==> src/rtl/cim_tree_sequencer_if.sv <==
// cim_tree_sequencer_if
// Groups the job-control, producer, tree and consumer signals of the CIM
// adder-tree sequencer.
//   slave  : the sequencer itself (drives in_ready, tree_data, out_*, busy)
//   master : the surrounding environment (array readout, tree, core)
// Signals:
//   start / num_passes / shift_mode : job request, latched in IDLE
//   in_valid / in_ready / in_data   : producer beat handshake
//   tree_data / tree_sum            : tree input drive and tree result
//   out_valid / out_ready / out_acc : job result handshake
//   busy                            : sequencer not idle
interface cim_tree_sequencer_if #(
  parameter int NUM_LANES = 36,
  parameter int LANE_W    = 5,
  parameter int SUM_W     = 10,
  parameter int ACC_W     = 16
);
  logic                           start;
  logic [3:0]                     num_passes;
  logic                           shift_mode;
  logic                           in_valid;
  logic                           in_ready;
  logic [NUM_LANES*LANE_W-1:0]    in_data;
  logic [NUM_LANES*LANE_W-1:0]    tree_data;
  logic signed [SUM_W-1:0]        tree_sum;
  logic                           out_valid;
  logic                           out_ready;
  logic signed [ACC_W-1:0]        out_acc;
  logic                           busy;

  modport slave (
    input  start, num_passes, shift_mode, in_valid, in_data, tree_sum, out_ready,
    output in_ready, tree_data, out_valid, out_acc, busy
  );

  modport master (
    output start, num_passes, shift_mode, in_valid, in_data, tree_sum, out_ready,
    input  in_ready, tree_data, out_valid, out_acc, busy
  );
endinterface

==> src/rtl/cim_tree_sequencer.sv <==
// cim_tree_sequencer
// Streams 1-16 beats of 36 signed 5-bit lanes into the CIM adder tree,
// tracks each beat through the tree latency with a tag pipe and folds the
// returned sums into a signed accumulator (plain or bit-serial MSB-first).
// Ports:
//   clk  : clock
//   RSTN : synchronous active-low reset (shared with the tree)
//   bus  : cim_tree_sequencer_if.slave, job/producer/tree/consumer signals
//
// state | meaning
// ------+--------------------------------------------------------------
// IDLE  | waiting for start; in_ready=0
// FEED  | accepting beats until num_passes+1 have been issued
// DRAIN | all beats issued, waiting for outstanding tags to retire
// DONE  | out_valid=1 with stable out_acc until out_ready
module cim_tree_sequencer #(
  parameter int NUM_LANES = 36,
  parameter int LANE_W    = 5,
  parameter int SUM_W     = 10,
  parameter int TREE_LAT  = 4,
  parameter int ACC_W     = 16
) (
  input  logic                  clk,
  input  logic                  RSTN,
  cim_tree_sequencer_if.slave   bus
);

  localparam int DATA_W = NUM_LANES * LANE_W;

  typedef enum logic [1:0] {
    IDLE  = 2'd0,
    FEED  = 2'd1,
    DRAIN = 2'd2,
    DONE  = 2'd3
  } state_t;

  state_t                  state_q;
  logic [4:0]              issued_q;
  logic [4:0]              retired_q;
  logic [3:0]              npass_q;
  logic                    mode_q;
  logic [TREE_LAT:0]       tag_q;
  logic [DATA_W-1:0]       tree_data_q;
  logic signed [ACC_W-1:0] acc_q;
  logic signed [ACC_W-1:0] out_acc_q;

  logic                    in_ready;
  logic                    accept;
  logic                    retire;
  logic                    last_beat;
  logic                    last_retire;
  logic signed [ACC_W-1:0] sum_ext;
  logic signed [ACC_W-1:0] acc_d;

  // in_ready depends on registered state only; the counter runs to 16 so it
  // needs one bit more than num_passes.
  assign in_ready    = (state_q == FEED) && (issued_q <= {1'b0, npass_q});
  assign accept      = bus.in_valid && in_ready;
  assign last_beat   = accept && (issued_q == {1'b0, npass_q});
  // The tag leaving the pipe marks the edge at which tree_sum belongs to it.
  assign retire      = tag_q[TREE_LAT];
  assign last_retire = retire && (retired_q == {1'b0, npass_q});
  assign sum_ext     = {{(ACC_W-SUM_W){bus.tree_sum[SUM_W-1]}}, bus.tree_sum};

  always_comb begin
    acc_d = acc_q;
    if (retire) begin
      if (mode_q) begin
        // Bit-serial MSB-first: first plane is the sign plane (negative weight).
        if (retired_q == 5'd0) acc_d = -sum_ext;
        else                   acc_d = (acc_q <<< 1) + sum_ext;
      end else begin
        if (retired_q == 5'd0) acc_d = sum_ext;
        else                   acc_d = acc_q + sum_ext;
      end
    end
  end

  always_ff @(posedge clk) begin
    if (!RSTN) begin
      state_q     <= IDLE;
      issued_q    <= '0;
      retired_q   <= '0;
      npass_q     <= '0;
      mode_q      <= 1'b0;
      tag_q       <= '0;
      tree_data_q <= '0;
      acc_q       <= '0;
      out_acc_q   <= '0;
    end else begin
      tag_q <= {tag_q[TREE_LAT-1:0], accept};
      acc_q <= acc_d;
      if (retire) retired_q <= retired_q + 5'd1;
      if (accept) begin
        tree_data_q <= bus.in_data;
        issued_q    <= issued_q + 5'd1;
      end

      case (state_q)
        IDLE: begin
          if (bus.start) begin
            state_q   <= FEED;
            npass_q   <= bus.num_passes;
            mode_q    <= bus.shift_mode;
            issued_q  <= '0;
            retired_q <= '0;
          end
        end
        FEED: begin
          if (last_beat) state_q <= DRAIN;
        end
        DRAIN: begin
          if (last_retire) begin
            state_q   <= DONE;
            out_acc_q <= acc_d;
          end
        end
        DONE: begin
          if (bus.out_ready) state_q <= IDLE;
        end
        default: state_q <= IDLE;
      endcase
    end
  end

  assign bus.in_ready  = in_ready;
  assign bus.tree_data = tree_data_q;
  assign bus.out_valid = (state_q == DONE);
  assign bus.out_acc   = out_acc_q;
  assign bus.busy      = (state_q != IDLE);

endmodule

==> src/flat_wrapper.sv <==
// flat-port wrapper written by rule: the top's interface ports become plain ports
module cim_tree_sequencer_flat 
#(
  parameter int NUM_LANES = 36,
  parameter int LANE_W    = 5,
  parameter int SUM_W     = 10,
  parameter int TREE_LAT  = 4,
  parameter int ACC_W     = 16
)
  (clk, RSTN, bus_start, bus_num_passes, bus_shift_mode, bus_in_valid, bus_in_data, bus_tree_sum, bus_out_ready, bus_in_ready, bus_tree_data, bus_out_valid, bus_out_acc, bus_busy);
  cim_tree_sequencer_if #(.NUM_LANES(NUM_LANES), .LANE_W(LANE_W), .SUM_W(SUM_W), .ACC_W(ACC_W)) bus_i ();
  input  logic clk;
  input  logic RSTN;
  input wire logic [$bits(bus_i.start)-1:0] bus_start;
  input wire logic [$bits(bus_i.num_passes)-1:0] bus_num_passes;
  input wire logic [$bits(bus_i.shift_mode)-1:0] bus_shift_mode;
  input wire logic [$bits(bus_i.in_valid)-1:0] bus_in_valid;
  input wire logic [$bits(bus_i.in_data)-1:0] bus_in_data;
  input wire logic [$bits(bus_i.tree_sum)-1:0] bus_tree_sum;
  input wire logic [$bits(bus_i.out_ready)-1:0] bus_out_ready;
  output wire logic [$bits(bus_i.in_ready)-1:0] bus_in_ready;
  output wire logic [$bits(bus_i.tree_data)-1:0] bus_tree_data;
  output wire logic [$bits(bus_i.out_valid)-1:0] bus_out_valid;
  output wire logic [$bits(bus_i.out_acc)-1:0] bus_out_acc;
  output wire logic [$bits(bus_i.busy)-1:0] bus_busy;
  assign bus_i.start = bus_start;
  assign bus_i.num_passes = bus_num_passes;
  assign bus_i.shift_mode = bus_shift_mode;
  assign bus_i.in_valid = bus_in_valid;
  assign bus_i.in_data = bus_in_data;
  assign bus_i.tree_sum = bus_tree_sum;
  assign bus_i.out_ready = bus_out_ready;
  assign bus_in_ready = bus_i.in_ready;
  assign bus_tree_data = bus_i.tree_data;
  assign bus_out_valid = bus_i.out_valid;
  assign bus_out_acc = bus_i.out_acc;
  assign bus_busy = bus_i.busy;
  cim_tree_sequencer #(.NUM_LANES(NUM_LANES), .LANE_W(LANE_W), .SUM_W(SUM_W), .TREE_LAT(TREE_LAT), .ACC_W(ACC_W)) u_core (.clk(clk), .RSTN(RSTN), .bus(bus_i));
endmodule
==> config.mk <==
export PLATFORM = ihp-sg13g2
export DESIGN_NAME = cim_tree_sequencer_flat
export DESIGN_NICKNAME = d
export VERILOG_FILES = /design/src/rtl/cim_tree_sequencer_if.sv /design/src/rtl/cim_tree_sequencer.sv /design/src/flat_wrapper.sv
export SDC_FILE = /design/constraint.sdc
export NUM_CORES = 1
export LEC_CHECK = 0
export BUFFER_PORTS_ARGS = -buffer_cell sg13g2_buf_2
export CAP_MARGIN = 10
export CORE_ASPECT_RATIO = 0.75
export CORE_UTILIZATION = 58
export CTS_BUF_LIST = sg13g2_buf_2
export DETAILED_ROUTE_END_ITERATION = 7
export PLACE_DENSITY_LB_ADDON = 0.08
export RECOVER_POWER = 50
export SLEW_MARGIN = 20
export SYNTH_ARGS = -nofsm -noshare
export SYNTH_HDL_FRONTEND = slang
export SYNTH_SLANG_ARGS = --single-unit
==> constraint.sdc <==
create_clock -name clk -period 3.5 [get_ports clk]
set_input_delay 0.525 -clock clk [delete_from_list [all_inputs] [get_ports clk]]
set_output_delay 0.525 -clock clk [all_outputs]
set_load 0.01 [all_outputs]
==> impl_summary.log <==
[metrics] run status: finished, final reports clean
[metrics] Metal4 wire length: 1.544 mm
[metrics] number of max-fanout violations in the final report: 0
[metrics] setup-violating endpoint count in the final report: 0
[metrics] Pleak: 0.7278 uW
[metrics] post-route DRC violation count: 0
[metrics] final hold vios: 0
[metrics] number of global-route vias before repair: 10.86k
[metrics] final WL: 52.20 mm
[metrics] gate count after technology mapping: approximately 1.2k
[metrics] die extent in y: 204.3 um
[metrics] routed length on Metal3: 24.44 mm
[metrics] Achievable Freq: ~380 MHz
[metrics] total global routing overflow: 0
[metrics] Post-CTS Setup Inserts: 0
[metrics] Top FF cell, synth: dfrbpq_1
[metrics] non-filler instance count after layout: 1,925
[metrics] post-detailed-placement half-perimeter wirelength: 43.25 mm
[metrics] wire length of the first global-routing pass: 77.36 mm
[metrics] count of H-tree levels built during CTS: 3
[metrics] Worst Skew: 0.02537 ns
[metrics] setup repair after global routing missed its margin: false
[metrics] Bufs on Longest Clock Path: 3
[metrics] worst-path fanout max: 8
[metrics] top-level I/O count: 399
[metrics] core region area: 37,440 sq um
[metrics] area of all placed cells without fillers: 27,740 sq um
[metrics] Yosys cell types: 34
[metrics] instance area after placement: 27,350 sq um
[metrics] startpoint type of the worst setup path: flip-flop
[metrics] type of destination of the critical path: flip-flop
[metrics] First-pass DRT Iterations: 5
[metrics] cell area after synthesis: ~22,000 sq um
[metrics] I/O Buffers: roughly 400
[metrics] summed negative setup slack over all endpoints: 0 ns
[metrics] routed len/inst: 27.12 um
[metrics] area delta synth->final: 25.09%
[metrics] R2R cell count: 11
[metrics] layout cell share with drive strength beyond 1: 0.1449
[metrics] maximum resistive drop on vdd: about 3 mV
[metrics] row count: 44
[metrics] class of the most critical hold timing path: in2reg
[metrics] Metal2 WL: 26.18 mm
[metrics] Ys Warns: 1
[metrics] post-cts sizing count: 0
[metrics] ratio of total power to cell area: 199.7 nW/um^2
[metrics] weighted congestion reported at the end of routability-driven placement: 0.6367
[metrics] number of violations of the max-capacitance limit: 0
[metrics] number of DRC markers in iteration 0: 605
[metrics] Initial Util: 0.5923
[metrics] flop and latch count out of synthesis: around 230
[metrics] total power: 5539 uW
[metrics] global router's overall resource usage: 0.1255
[metrics] post-route clock period utilization: 0.7454
[metrics] Worst Path Arrival: roughly 3 ns
[metrics] worst hold path stage count: 2
[metrics] total instance count after detailed placement: 1,831
[metrics] pre-CTS WS: between 0.6 and 0.7 ns
[metrics] clock root cell: buf_2
[metrics] area of the die: about 53,000 sq um
[metrics] commonest non-fill, non-tap cell in the layout: buf_1
[metrics] post-synthesis sequential area ratio: 0.5169
[metrics] WP data required: 3.81 ns
[metrics] tap cell count: 0
[metrics] highest-count cells in the layout ignoring fill and taps: 311 x buf_1, 264 x buf_2, 234 x dfrbpq_1, 234 x tiehi, 215 x and2_1
[metrics] remaining number of nets flagged by the antenna check after routing: 0
[metrics] relative slew slack: 0.7880
[metrics] initial antenna violation count: 0
[metrics] post-route minimum period: 2.609 ns
[metrics] pin count of the biggest net entering global routing: 9
[metrics] number of clock buffers inserted by TritonCTS: 61
[metrics] NumNets Final: 2,094
[metrics] Slew Viols, Final: 0
[metrics] mean cell area of the mapped netlist: 18.63 sq um
[metrics] vias per cell: 5.389
[metrics] PnR worst setup slack: slightly below 0.9 ns
[metrics] Vias: roughly 10k
[metrics] number of antenna cells inserted: 0
[metrics] Clk Latency, worst-skew pair: approximately 0.45 ns
[metrics] clock transition time at the flip-flop clock pins of the worst setup and hold paths: around 0.060 ns
[metrics] total of hold buffers inserted after clock tree synthesis: 0
[metrics] clock tree sinks: 234
[metrics] transition at the pin with the smallest max-transition slack: 0.5315 ns
[metrics] Die X-Extent: 260.8 um
[metrics] TritonCTS clock tree: done
[metrics] Setup Crit Path Kind: reg2reg
==> cell families after synthesis <==
family          Yosys count  share of synthesized area
mux                     197                     0.1612
compound gates          144                    0.06642
xor+xnor                 32                    0.02095
other cells               1                  0.0003273
flops                   234                     0.5169
simple gates            454                     0.1852
buf+inv                 128                    0.04893
==> cell usage after synthesis (all sizes together), types with 13 or more instances <==
cell    count  area, sq um
a221oi     16        232.2
nor3       27        244.9
xor2       13        188.7
dfrbpq    234        11460
xnor2      19        275.8
buf       102        943.5
a21oi      43        411.9
o21ai      63        571.5
nand3      29        263.1
nand2      56        406.4
inv        26        141.5
nor2       57        413.7
mux2      197         3574
and2      215         1950
nor4       15        228.6
==> power breakdown <==
group	total (uW)	switching, uW	internal (uW)
Clock	1050	657	390
Sequential	3820	52.1	3770
Combinational	670	316	353
==> metrics by stage <==
step                      hold slack, ns    util
after floorplan                   0.2490       -
after global routing              0.1868  0.7409
final                             0.2446  0.7409
after global placement            0.2512  0.7304
after detailed placement          0.2537  0.7304
after CTS                         0.2208  0.7505
==> final timing paths <==
kind,end,from,slack [ns]
setup reg to reg,u_core.acc_q[13]$_SDFF_PN0_,u_core.acc_q[0]$_SDFF_PN0_,0.89
setup / recovery,u_core.acc_q[13]$_SDFF_PN0_,u_core.acc_q[0]$_SDFF_PN0_,0.89
hold / removal,u_core.state_q[1]$_SDFFE_PN0P_,bus_out_ready,0.24
hold reg to reg,u_core.tag_q[3]$_SDFF_PN0_,u_core.tag_q[2]$_SDFF_PN0_,0.26
==> per-layer routing <==
| layer | part of all wire | global-route usage |
|---|---|---|
| Metal2 | 0.50 | 0.2984 |
| Metal3 | 0.47 | 0.2101 |
| Metal4 | 0.030 | 0.003032 |
| Metal5 | 0.00079 | 0 |
==> flip-flops by register name, indices dropped and copies added, names as in the netlist <==
register              flops
u_core.bus.out_acc       16
u_core.mode_q             1
u_core.tag_q              5
u_core.acc_q             16
u_core.state_q            2
u_core.npass_q            4
u_core.retired_q          5
u_core.issued_q           5
u_core.bus.tree_data    180
==> worst max-delay path, stage by stage, from the launching register on <==
cell	delay, ns
dfrbpq_1	0.27
a22oi_1	0.11
o21ai_1	0.32
a21oi_2	0.23
nor4_2	0.22
nor4_2	0.07
a221oi_1	0.47
buf_1	0.26
o21ai_1	0.14
o21ai_1	0.15
nand4_1	0.14
a21oi_1	0.10
==> cell type report <==
cell class / count / area [sq um]
tie cells: 234 / 1698
flip-flops and latches: 234 / 11460
inverters: 26 / 141.5
fillers: 1808 / 9702
clock inverters: 29 / 165.1
clock buffers: 65 / 589.7
multi-input cells: 827 / 9620
repair buffers: 510 / 4062
No activity file was read; power rests on OpenSTA's default activity.
